$ cat src/rtl/pipe_stage_buf.sv
// Elastic pipeline buffer for decoded instruction fields: DEPTH register slots with
// valid/ready handshake, bubble collapsing, synchronous flush and an occupancy count.
module pipe_stage_buf #(
  parameter int unsigned OPCODE_W  = 4,
  parameter int unsigned OPERAND_W = 3,
  parameter int unsigned ADDR_W    = 4,
  parameter int unsigned DEST_W    = 3,
  parameter int unsigned DEPTH     = 2,
  parameter int unsigned CNT_W     = $clog2(DEPTH + 1)
) (
  input  logic                 clk,
  input  logic                 rst,
  input  logic                 in_valid,
  output logic                 in_ready,
  input  logic [OPCODE_W-1:0]  opcode,
  input  logic [OPERAND_W-1:0] operanda,
  input  logic [OPERAND_W-1:0] operandb,
  input  logic [ADDR_W-1:0]    dmaddr,
  input  logic [DEST_W-1:0]    dest,
  input  logic                 flush,
  output logic                 out_valid,
  input  logic                 out_ready,
  output logic [OPCODE_W-1:0]  out_opcode,
  output logic [OPERAND_W-1:0] out_operanda,
  output logic [OPERAND_W-1:0] out_operandb,
  output logic [ADDR_W-1:0]    out_dmaddr,
  output logic [DEST_W-1:0]    out_dest,
  output logic [CNT_W-1:0]     count
);

  localparam int unsigned PayloadW = OPCODE_W + 2 * OPERAND_W + ADDR_W + DEST_W;

  typedef logic [PayloadW-1:0] payload_t;

  logic [DEPTH-1:0] valid_q, valid_d;
  logic [DEPTH-1:0] move;
  payload_t         data_q [DEPTH];
  payload_t         data_d [DEPTH];
  payload_t         in_data, out_data;
  logic [CNT_W-1:0] count_q, count_d;
  logic             accept, xfer;

  assign in_data = {opcode, operanda, operandb, dmaddr, dest};

  // Walk from the output side: a slot may advance when the slot ahead is empty or leaving.
  always_comb begin
    logic go, mv;
    move = '0;
    go   = out_ready;
    for (int k = int'(DEPTH) - 1; k >= 0; k--) begin
      mv      = valid_q[k] & go & ~flush;
      move[k] = mv;
      go      = ~valid_q[k] | mv;
    end
  end

  assign in_ready = (~valid_q[0] | move[0]) & ~flush & ~rst;
  assign accept   = in_valid & in_ready;
  assign xfer     = move[DEPTH-1];

  always_comb begin
    valid_d = valid_q;
    data_d  = data_q;
    for (int k = 1; k < int'(DEPTH); k++) begin
      if (move[k-1]) begin
        valid_d[k] = 1'b1;
        data_d[k]  = data_q[k-1];
      end else if (move[k]) begin
        valid_d[k] = 1'b0;
      end
    end
    if (accept) begin
      valid_d[0] = 1'b1;
      data_d[0]  = in_data;
    end else if (move[0]) begin
      valid_d[0] = 1'b0;
    end
    if (flush) begin
      valid_d = '0;
      for (int k = 0; k < int'(DEPTH); k++) data_d[k] = '0;
    end
  end

  always_comb begin
    count_d = count_q;
    unique case ({accept, xfer})
      2'b10:   count_d = count_q + CNT_W'(1);
      2'b01:   count_d = count_q - CNT_W'(1);
      default: count_d = count_q;
    endcase
    if (flush) count_d = '0;
  end

  always_ff @(posedge clk or posedge rst) begin
    if (rst) begin
      valid_q <= '0;
      count_q <= '0;
      for (int k = 0; k < int'(DEPTH); k++) data_q[k] <= '0;
    end else begin
      valid_q <= valid_d;
      count_q <= count_d;
      for (int k = 0; k < int'(DEPTH); k++) data_q[k] <= data_d[k];
    end
  end

  // An empty output presents all-zero fields, i.e. a NOP.
  assign out_valid = valid_q[DEPTH-1] & ~flush;
  assign out_data  = out_valid ? data_q[DEPTH-1] : '0;
  assign {out_opcode, out_operanda, out_operandb, out_dmaddr, out_dest} = out_data;
  assign count = count_q;

endmodule

$ cat config.mk
export PLATFORM = asap7
export DESIGN_NAME = pipe_stage_buf
export DESIGN_NICKNAME = d
export VERILOG_FILES = /design/src/rtl/pipe_stage_buf.sv
export SDC_FILE = /design/constraint.sdc
export NUM_CORES = 1
export LEC_CHECK = 0
export ABC_AREA = 1
export BUFFER_PORTS_ARGS = -buffer_cell BUFx2_ASAP7_75t_R
export CAP_MARGIN = 0
export CORE_UTILIZATION = 55
export CORNER = WC
export DETAILED_ROUTE_END_ITERATION = 7
export GPL_TIMING_DRIVEN = 0
export PLACE_DENSITY = 0.81
export SYNTH_ARGS = -nofsm -noshare
export SYNTH_HDL_FRONTEND = slang
export SYNTH_SLANG_ARGS = --single-unit
$ cat constraint.sdc
# times in ps, capacitances in fF
create_clock -name clk -period 442 [get_ports clk]
set_clock_uncertainty 20 [all_clocks]
set_input_delay 44.2 -clock clk [delete_from_list [all_inputs] [get_ports clk]]
set_output_delay 44.2 -clock clk [all_outputs]
set_load 1 [all_outputs]
; ---- Word-level counts from Yosys, hierarchy flattened
; Cells that the tools add are included.
[word_totals]
output_inout_bits = 21
ff_bits = 38
inputBits = 22
[classes]
n_eq_ne = 2
n_bitwise = 14
add_sub_neg = 2
n_mux = 11
n_reduce_logical = 5
[op_table]
columns = operator, n
row1 = two-way mux 17 bit, 3
row2 = two-way mux 34 bit, 1
row3 = nonzero test 3 bit, 3
row4 = bitwise AND 1 bit, 8
row5 = two-way mux 1 bit, 4
row6 = two-way mux 2 bit, 2
row7 = inverter 1 bit, 4
row8 = one-hot mux 2 bit (2 select lines), 1
row9 = nonzero test 2 bit, 2
row10 = adder 2 x 1 -> 2 bit (second input constant), 1
row11 = == test 2 x 1 -> 1 bit (second input constant), 1
row12 = == test 2 bit (second input constant), 1
row13 = OR 1 bit, 2
row14 = subtractor 2 x 1 -> 2 bit (second input constant), 1

; ---- Longest topological paths before layout
; Gate-level depths: netlist (run 1).
[logic_depth]
depth_word = 12
ltp_mapped = 8

; ---- Worst setup path after synthesis (run 1)
; No wires, ideal clock.
[synth_path]
kind = reg2reg
from = reg valid_q[1]
to = reg count_q[1], in the netlist count[1]
t_arrival_ps = 310.8
stages_incl_launch_ff = 7
n_path_buf = 0
setup_slack_ps = 74.2
period_less_slack_ps = 367.8
t_required_ps = 385.0
cell_sequence = DFFASRHQNx1 NOR2x1 NAND2x1 NAND2x1 OAI21x1 XOR2x2 OAI21x1
[synth_between]
elab_chain_cells = 12
word_cells_on_any_way = 15
[synth_lines]
columns = element, line_no
row1 = start: declaration, 35  ; logic [DEPTH-1:0] valid_q, valid_d;
row2 = start signal: assignment, 100  ; valid_q <= valid_d;
row3 = bitwise AND 1 bit (2 in series), 51  ; mv = valid_q[k] & go & ~flush;
row4 = OR 1 bit, 53  ; go = ~valid_q[k] | mv;
row5 = bitwise AND 1 bit (2 in series), 51
row6 = OR 1 bit, 57  ; assign in_ready = (~valid_q[0] | move[0]) & ~flush & ~rst;
row7 = bitwise AND 1 bit (2 in series), 57
row8 = bitwise AND 1 bit, 58  ; assign accept = in_valid & in_ready;
row9 = == test 2 x 1 -> 1 bit / == test 2 bit (equally long branches), 86  ; unique case ({accept, xfer})
row10 = one-hot mux 2 bit (2 select lines), 86
row11 = two-way mux 2 bit, 91  ; if (flush) count_d = '0;
row12 = end signal: assignment, 101  ; count_q <= count_d;
row13 = end: declaration, 40  ; logic [CNT_W-1:0] count_q, count_d;
; Several ways; a longest one is shown, not always the timed one.
; A chain may end at the register's enable or synchronous reset.

; ---- Final worst setup path (run 1)
[layout_path]
from = reg valid_q[1]
to = out in_ready
[layout_between]
elab_chain_cells = 8
word_cells_on_any_way = 9
[layout_lines]
columns = element, line_no
row1 = bitwise AND 1 bit (2 in series), 51
row2 = OR 1 bit (*), 53
row3 = bitwise AND 1 bit (*) (2 in series), 51
row4 = OR 1 bit (*), 57
row5 = bitwise AND 1 bit (*) (2 in series), 57
row6 = end: declaration, 14  ; output logic in_ready,
; Mark *: on every way between the ends. The rest lies on a longest branch, timed or not.

==> summary.txt, run 1 <==
Status
  • Outcome: complete, no violations

Synthesis
  • Netlist cell types: 19
  • Sequential cell area fraction in the yosys report: 55.4%
  • Top cells by area, synth: DFFASRHQNx1 (55%), AO22x1 (12%), INVx1 (7.4%)
  • Synth top cells by count: INVx1 (44), DFFASRHQNx1 (38), AO22x1 (24)
  • Gate Count Post-Synth: 165
  • Most frequent cell after synthesis: INVx1
  • Syn Area/Cell: 0.157 µm²
  • FFs w/ async S/R, synth: 100%
  • Synth Register Bits: 38
  • Most used flip-flop cell after synthesis: DFFASRHQNx1
  • Cell area after synthesis: 26.0 µm²
  • Synth area leader: DFFASRHQNx1
  • Yosys top cell area share: 55.4%
  • Yosys synthesis warning count: 1

Floorplan
  • Cell Rows: 25
  • I/O pin count: 43
  • Die Span Y: 8.87 µm
  • Starting Density: 56.6%
  • Core area: 45.9 µm²
  • Die X: 8.87 µm
  • Die area: 78.7 µm²

Place
  • DPL Wire Length: 341 µm
  • Number of buffers added on ports: 41
  • GPL Wtd Cong: 0.516

Clocking
  • CTS Buf Count: 5
  • CTS tree: done
  • Clk sinks: 38
  • CTS clk-pin slew, worst paths: 53 ps
  • Worst skew pair latency: 80 ps
  • Max Buffers Root-to-Sink: 2
  • Root buffer cell: BUFx2
  • H-Tree Depth: 2

Timing
  • Slew headroom: 58.6%
  • Least-Margin Pin Slew: 132 ps
  • Max frequency: 2340 MHz
  • Final worst path period share: 96.6%
  • Setup-failing EPs final: 0
  • Setup TNS: 0 ps
  • Final Hold Viols: 0
  • Final max-slew violation count: 0
  • Post-layout min period: 427 ps

Power
  • PD cells: 3490 nW/µm²
  • Leakage power: 355 nW
  • Peak VDD IR: 1300 µV

Final layout
  • Share of cells above drive strength 1: 45.5%
  • Nets: 313
  • Finished Core Util: 78.3%
  • Area Growth Syn to Fin: 38.4%
  • N_diodes: 0

Routing
  • Residual DRC: 0
  • Detail-routed net length per standard cell: 1.42 µm
  • Via count: 1,926
  • TritonRoute pass-1 iters: 2
  • Final ANT Viol Nets: 0
  • Final wirelength: 484 µm
  • Starting DRT DRC Count: 6
  • Vias per cell: 5.63

Setup path
  • CP required: 378 ps
  • Slowest-stage cell, CP: DFFASRHQNx1
  • Cell Chain, Critical Path: BUFx3 -> NOR2x2 -> NAND2x1 -> NAND2x1 -> INVx1 -> BUFx2
  • CP startpoint kind: flip-flop
  • Critical Path Most Common Cell: NAND2x1
  • Crit. End Element: output pin
  • Arrival @ worst endpoint: 363 ps
  • Crit path max fanout: 3
  • Critical path class: flip-flop to output pin
  • Slowest stage delay, CP: 118 ps

Global routing
  • Largest net degree at the start of global routing: 21
  • Total track usage: 8.10%
  • First-pass GRT wire length: 805 µm
  • GR Overflow Total: 0
  • Vias in the first global route: 1,898

Job
  • Max Cap Viol: 0

Worst hold path
  • Min-Delay Path Class: input pin to flip-flop
==> cell families after synthesis <==
family	share of synthesized area (%)
AOI/OAI and AO/OA	22.3
xor gates and xnor gates	1.23
buffers and inverters	9.82
DFF	55.4
other	0.168
and+or+nand+nor	11.1
==> worst max-delay path, delay by kind of cell (launching register included) <==
kind	cells	cell delay, ps
flip-flops	1	118
buffers and inverters	3	91
AND/OR/NAND/NOR	3	75
==> routing by layer <==
| layer | vias to the layer above | wire (µm) | track usage [%] |
|---|---|---|---|
| M1 | 738 | - | - |
| M2 | 1022 | 156 | 15.6 |
| M3 | 132 | 245 | 16.9 |
| M4 | 34 | 49 | 2.80 |
| M5 | 0 | 33 | 4.32 |
| M6 | 0 | 0 | 0 |
| M7 | - | 0 | 0 |
==> flip-flops by register name, indices dropped and copies added (netlist names) <==
name / cells
valid_q: 2
count: 2
data_q: 34
==> final timing paths <==
path	slack (ps)	cells past startpoint	startpoint	end
min in group asynchronous	23	4	rst	data_q[31]
hold / removal	10	5	flush	count[0]
setup / recovery	15	6	valid_q[1]	in_ready
setup reg to reg	25	6	valid_q[1]	data_q[21]
max in group asynchronous	252	5	rst	data_q[3]
hold reg to reg	71	2	data_q[30]	data_q[13]
==> cell usage in the layout, fill, tap and decap left out, drive strengths merged <==
master	n
NAND2	2
OAI21	6
NAND3	3
AND2	19
BUF	95
AOI21	1
OA21	1
AOI211	1
AO22	34
DFFASRHQN	38
XOR2	2
TIEHI	38
AO21	1
INV	46
NOR2	5
==> metrics by stage <==
step | setup WS (ps) | std cells | area (µm²) | hold WS, ps | power (mW)
6_report | 14.9 | 342 | 36.0 | 10.5 | 0.126
5_1_grt | -0.232 | 342 | 36.0 | 8.51 | 0.130
4_1_cts | 6.66 | 341 | 35.8 | 10.8 | 0.125
3_5_place_dp | 51.4 | 294 | 32.3 | 61.5 | 0.0794
3_3_place_gp | 55.1 | 293 | 32.0 | 61.3 | 0.0786
2_1_floorplan | 74.2 | 202 | 27.6 | 35.2 | 0.0730
==> repair_timing <==
| item | CTS | global route |
|---|---|---|
| setup buffers | 1 | 2 |
| pin swaps | 0 | 1 |
| setup endpoints to repair | 9 | 10 |
| resized for setup | 0 | 1 |
| hold buffers | 38 | 0 |
| endpoints found under the hold margin | 39 | 0 |
==> area by class of cell <==
cell class	count	area, µm²
Inverter	44	1.94
Sequential cell	38	14.4
Multi-Input combinational cell	75	9.04
Fill cell	221	9.96
Clock buffer	6	0.539
Buffer	6	0.554
Tie cell	38	1.66
Timing Repair Buffer	83	6.23
Clock inverter	2	0.146
Tap cell	50	1.46
==> where the power goes <==
part | internal [mW] | total, mW | switching [mW]
Clock | 0.0166 | 0.0426 | 0.0260
Combinational | 0.0138 | 0.0289 | 0.0148
Sequential | 0.0525 | 0.0541 | 0.00152
Total | 0.0829 | 0.126 | 0.0423
No activity file was read; power rests on OpenSTA's default activity.
==> inputs of run 2 (changes only) <==
--- a/config.mk
+++ b/config.mk
@@ -8,6 +8,7 @@
 export ABC_AREA = 1
 export BUFFER_PORTS_ARGS = -buffer_cell BUFx2_ASAP7_75t_R
 export CAP_MARGIN = 0
+export CORE_ASPECT_RATIO = 1.2
 export CORE_UTILIZATION = 55
 export CORNER = WC
 export DETAILED_ROUTE_END_ITERATION = 7
==> constraint.sdc (replaced) <==
# times in ps, capacitances in fF
create_clock -name clk -period 442 [get_ports clk]
set_clock_uncertainty 20 [all_clocks]
set_input_delay 22.1 -clock clk [delete_from_list [all_inputs] [get_ports clk]]
set_output_delay 22.1 -clock clk [all_outputs]
set_load 1 [all_outputs]
==> run 2 against run 1 <==
  * Worst hold slack lost 7.5 ps
  * Via count rose by 4.6%
  * Cell area up 3.8%
  * Core utilization is 4.2 points higher
  * Total power fell by 3.3%
  * Clock power is 16% lower
  * Sequential power about the same
  * Sequential share of layout area fell by 1.5 points
  * Die area increased by 0.14%
  * Critical path type unchanged
  * Highest routed layer unchanged
==> summary.txt, run 2 (synthesized netlist as in run 1, its figures left out) <==
Final layout
  • Area Growth Syn to Fin: 43.7%
  • Nets: 333
  • Largest Register: data_q
  • Max FFs per register: 34
  • Most frequent cells in the layout: BUFx2 (110), INVx1 (43), DFFASRHQNx1 (38), TIEHIx1 (38), AO22x1 (24)
  • Commonest non-fill, non-tap cell in the layout: BUFx2
  • Filler cells: 204
  • Share of cells above drive strength 1: 48.6%
  • Final instance area: 37.3 µm²
  • N_diodes: 0

Timing
  • Max frequency: 2400 MHz
  • Final max-slew violation count: 0
  • Final worst path period share: 94.4%
  • Setup TNS: 0 ps
  • Post-layout min period: 417 ps
  • Slew headroom: 75.1%
  • Final Hold Viols: 0
  • Unrepaired setup endpoints after global routing: no
  • Least-Margin Pin Slew: 79.8 ps
  • Setup-failing EPs final: 0

Floorplan
  • I/O pin count: 43
  • Cell Rows: 27
  • Die X: 8.27 µm
  • Die Span Y: 9.53 µm
  • Starting Density: 57.4%
  • Die area: 78.8 µm²
  • Core area: 45.3 µm²

Setup path
  • R2r worst-path depth: 6
  • CP bufs+invs: 2
  • Crit path max fanout: 10
  • Reg-to-reg critical path endpoint: data_q[33]
  • CP required: 400 ps
  • CP delay by family, top: flip-flops
  • Arrival @ worst endpoint: 375 ps
  • Slowest stage delay, CP: 127 ps
  • Critical Path Most Common Cell: BUFx2
  • CP startpoint kind: flip-flop
  • Cell Chain, Critical Path: NOR2x2 -> BUFx2 -> AND2x2 -> BUFx2
  • RR Startpoint: valid_q[1]
  • Slowest-stage cell, CP: DFFASRHQNx1
  • Critical path class: flip-flop to output pin
  • R2R setup slack: 29 ps
  • Crit. End Element: output pin

Clocking
  • CTS Buf Count: 5
  • Worst skew pair latency: 77 ps
  • CTS tree: done
  • Root buffer cell: BUFx2
  • H-Tree Depth: 2
  • CTS clk-pin slew, worst paths: 47 ps
  • Clk sinks: 38
  • Max Buffers Root-to-Sink: 2

Global routing
  • Vias in the first global route: 2,017
  • GR Overflow Total: 0
  • Largest net degree at the start of global routing: 16
  • First-pass GRT wire length: 852 µm
  • Total track usage: 8.64%

Place
  • Placed Area: 32.5 µm²
  • Number of buffers added on ports: 41
  • GPL Wtd Cong: 0.517
  • DPL Wire Length: 361 µm

Power
  • Reg power frac: 44.6%
  • Leakage power: 378 nW
  • PD cells: 3250 nW/µm²
  • Logic pwr share: 26.0%
  • P_sw: 0.0403 mW
  • Cell internal pwr: 0.0807 mW
  • PnR Total Power: 0.121 mW
  • Clock power frac: 29.3%
  • Switching portion of total power: 33.2%
  • Peak VDD IR: 1170 µV

Worst hold path
  • Worst hold endpoint: data_q[24]
  • Hold Path Cell Cnt: 4
  • Hold Path Origin: operandb[0]
  • Min-Delay Path Class: input pin to flip-flop

Routing
  • Detail Route M4 WL: 55 µm
  • Starting DRT DRC Count: 46
  • Final ANT Viol Nets: 0
  • Detail-routed net length per standard cell: 1.43 µm
  • Vias per cell: 5.52
  • TritonRoute pass-1 iters: 2
  • Final wirelength: 521 µm
  • M3 WL post-DR: 282 µm
  • DRT M2 WL: 160 µm
  • Via count: 2,014
  • Residual DRC: 0

Status
  • Outcome: complete, no violations

Job
  • Max Cap Viol: 0
run 2: timing repair:
item | 4_1_cts | 5_1_grt
hold buffers | 50 | 7
gates resized for setup | 0 | 0
setup buffers | 0 | 2
endpoints found under the hold margin | 50 | 7
setup endpoints to repair | 0 | 1
run 2: worst reg2reg max path, stage by stage (launching register included):
cell	delay (ps)
DFFASRHQNx1	120
NOR2x1	47
AOI211x1	37
BUFx3	48
BUFx3	47
AO22x2	42
BUFx2	26
run 2: power groups by stage:
stage | Clock (mW) | Combinational (mW) | Sequential, mW
finish | 0.0356 | 0.0316 | 0.0542
global route | 0.0382 | 0.0332 | 0.0543
CTS | 0.0358 | 0.0300 | 0.0542
detailed placement | 0 | 0.0240 | 0.0558
global placement | 0 | 0.0230 | 0.0557
floorplan | 0 | 0.0174 | 0.0556
run 2: how the worst max path moves through the flow:
| stage | start | endpoint | slack, ps | cells after the start |
|---|---|---|---|---|
| finish | valid_q[1] | out_operanda[1] | 25 | 4 |
| floorplan | valid_q[1] | count[1] | 74 | 6 |
| global placement | valid_q[1] | data_q[18] | 51 | 5 |
| global route | valid_q[1] | out_operandb[0] | 3 | 4 |
| CTS | valid_q[1] | data_q[33] | 16 | 6 |
| detailed placement | valid_q[1] | data_q[17] | 47 | 5 |
run 2: through the flow:
step | utilization (%) | setup slack (ps) | cells | hold slack [ps]
2_1_floorplan | - | 74.2 | 202 | 13.1
3_3_place_gp | 71.0 | 51.5 | 297 | 39.4
3_5_place_dp | 71.9 | 46.5 | 299 | 33.5
4_1_cts | 81.0 | 15.7 | 356 | 0.386
5_1_grt | 82.5 | 2.69 | 365 | 0.432
6_report | 82.5 | 24.7 | 365 | 2.95
run 2: layout make-up:
class                      count  area (µm²)  area share, %
multi-input combinational     75        8.98           24.1
buffer                         7       0.627           1.68
timing repair buffer         102        7.64           20.5
clock buffer                   7       0.510           1.37
sequential                    38        14.4           38.6
tap                           54        1.57           4.22
inverter                      44        1.94           5.19
tie                           38        1.66           4.45
run 2: routing by layer:
layer  global-route usage [%]  vias to the layer above  share of wire [%]
M7                          0                        -                  0
M5                       3.20                        0                4.4
M1                          -                      777                  -
M3                       19.8                      127                 54
M6                          0                        0                  0
M2                       15.3                     1080                 31
M4                       3.62                       30                 11
==> inputs of run 3 (changes only) <==
--- a/config.mk
+++ b/config.mk
@@ -9,11 +9,11 @@
 export BUFFER_PORTS_ARGS = -buffer_cell BUFx2_ASAP7_75t_R
 export CAP_MARGIN = 0
 export CORE_ASPECT_RATIO = 1.2
-export CORE_UTILIZATION = 55
+export CORE_UTILIZATION = 50
 export CORNER = WC
 export DETAILED_ROUTE_END_ITERATION = 7
 export GPL_TIMING_DRIVEN = 0
-export PLACE_DENSITY = 0.81
+export PLACE_DENSITY = 0.75
 export SYNTH_ARGS = -nofsm -noshare
 export SYNTH_HDL_FRONTEND = slang
 export SYNTH_SLANG_ARGS = --single-unit
==> run 3 against run 2 <==
  * Cell area rose by 1.4%
  * Sequential power barely moved
  * Via count fell by 1.1%
  * Clock power rose by 38%
  * Worst setup slack got worse by 9.4 ps
  * Sequential share of layout area fell by 0.52 points
  * Critical endpoint is now data_q[22]
  * Largest cell class unchanged
==> summary.txt, run 3 (synthesized netlist as in run 1, its figures left out) <==
Status
  • Outcome: complete, no violations

Floorplan
  • Die area: 84.9 µm²
  • Die X: 8.58 µm
  • I/O pin count: 43
  • Core area: 49.4 µm²
  • Starting Density: 52.6%
  • Cell Rows: 28
  • Die Span Y: 9.90 µm

Setup path
  • Slowest-stage cell, CP: DFFASRHQNx1
  • Arrival @ worst endpoint: 458 ps
  • Slowest stage delay, CP: 125 ps
  • Critical Path Most Common Cell: NOR2x1
  • CP required: 473 ps
  • Critical path class: flip-flop to flip-flop
  • CP bufs+invs: 2
  • Crit path max fanout: 10
  • Crit. End Element: flip-flop
  • Cell Chain, Critical Path: NOR2x1 -> AOI211x1 -> NOR2x1 -> BUFx3 -> AO22x2 -> BUFx2
  • CP delay by family, top: flip-flops
  • CP startpoint kind: flip-flop

Place
  • Inst Count DP: 301
  • DPL Wire Length: 362 µm
  • GPL Wtd Cong: 0.509
  • Placed Area: 32.6 µm²
  • Number of buffers added on ports: 41
  • Place WS: 45.6 ps

Global routing
  • Total track usage: 7.91%
  • First-pass GRT wire length: 875 µm
  • Vias in the first global route: 1,977
  • Largest net degree at the start of global routing: 16
  • GR Overflow Total: 0

Clocking
  • Max Buffers Root-to-Sink: 2
  • CTS clk-pin slew, worst paths: 54 ps
  • Root buffer cell: BUFx2
  • Clk sinks: 38
  • CTS Buf Count: 5
  • Worst skew pair latency: 77 ps
  • H-Tree Depth: 2
  • CTS tree: done

Final layout
  • Largest Register: data_q
  • Max FFs per register: 34
  • Final instance area: 37.8 µm²
  • Area Growth Syn to Fin: 45.7%
  • Commonest non-fill, non-tap cell in the layout: BUFx2
  • Most frequent cells in the layout: BUFx2 (111), INVx1 (43), DFFASRHQNx1 (38), TIEHIx1 (38), AO22x1 (24)
  • Nets: 335
  • Filler cells: 256
  • Finished Core Util: 76.6%
  • Final cell count without fillers: 370
  • Register Area: 14.4 µm²
  • N_diodes: 0
  • Multi-input gate area: 8.98 µm²
  • Share of cells above drive strength 1: 49.0%

Routing
  • Starting DRT DRC Count: 41
  • Vias per cell: 5.38
  • Final ANT Viol Nets: 0
  • Via count: 1,991
  • Detail-routed net length per standard cell: 1.36 µm
  • Final wirelength: 504 µm
  • Residual DRC: 0
  • TritonRoute pass-1 iters: 2

Timing
  • Final Worst Setup Slack: 15.3 ps
  • Final max-slew violation count: 0
  • Final worst path period share: 96.5%
  • Max frequency: 2340 MHz
  • Setup-failing EPs final: 0
  • Post-layout min period: 427 ps
  • Slew headroom: 75.0%
  • Least-Margin Pin Slew: 80.1 ps
  • Unrepaired setup endpoints after global routing: no
  • Hold slack final: 10.9 ps
  • Final Hold Viols: 0
  • Setup TNS: 0 ps

Power
  • Switching portion of total power: 31.1%
  • PnR Total Power: 0.135 mW
  • Reg power frac: 40.2%
  • Peak VDD IR: 1380 µV
  • Leakage power: 394 nW
  • P_sw: 0.0419 mW
  • Logic pwr share: 23.4%
  • Cell internal pwr: 0.0924 mW
  • Clock power frac: 36.5%
  • PD cells: 3560 nW/µm²

Job
  • Max Cap Viol: 0

Worst hold path
  • Min-Delay Path Class: input pin to flip-flop
[run 3: final timing paths]
path	from	end	slack [ps]	cells after the start
min	flush	data_q[16]	11	4
max	valid_q[1]	data_q[22]	15	6
min reg2reg	data_q[33]	data_q[16]	74	2
min in group asynchronous	rst	data_q[30]	12	5
max reg2reg	valid_q[1]	data_q[22]	15	6
max in group asynchronous	rst	data_q[20]	341	5
[run 3: timing repair]
| item | in CTS | in global routing |
|---|---|---|
| setup endpoints to repair | 0 | 10 |
| hold buffers | 60 | 0 |
| setup buffers | 0 | 1 |
| resized for setup | 0 | 0 |
| endpoints found under the hold margin | 65 | 0 |
[run 3: worst reg2reg max path, stage delays in order (launching register included)]
cell and delay, ps:
DFFASRHQNx1 125, NOR2x1 41, AOI211x1 41, NOR2x1 53
BUFx3 57, AO22x2 37, BUFx2 26
[run 3: routing by layer]
| metal | GRT usage, % | part of all wire, % | wire length [µm] | vias up |
|---|---|---|---|---|
| M2 | 16.5 | 36 | 183 | 1070 |
| M5 | 3.02 | 4.8 | 24 | 0 |
| M3 | 16.5 | 51 | 258 | 110 |
| M6 | 0 | 0 | 0 | 0 |
| M7 | 0 | 0 | 0 | - |
| M4 | 2.56 | 7.5 | 38 | 29 |
| M1 | - | - | - | 782 |
[run 3: final cells by class]
class	instances	share of cell area (%)
buffer	7	1.66
clock buffer	8	2.16
inverter	44	5.12
multi-input combinational	75	23.7
sequential	38	38.1
tap	56	4.31
tie	38	4.39
timing repair buffer	104	20.6
[run 3: power by group through the flow]
stage	logic, mW	clock network (mW)	registers (mW)
floorplan	0.0174	0	0.0556
global placement	0.0231	0	0.0557
detailed placement	0.0240	0	0.0558
CTS	0.0311	0.0492	0.0542
global route	0.0334	0.0512	0.0543
finish	0.0315	0.0491	0.0541
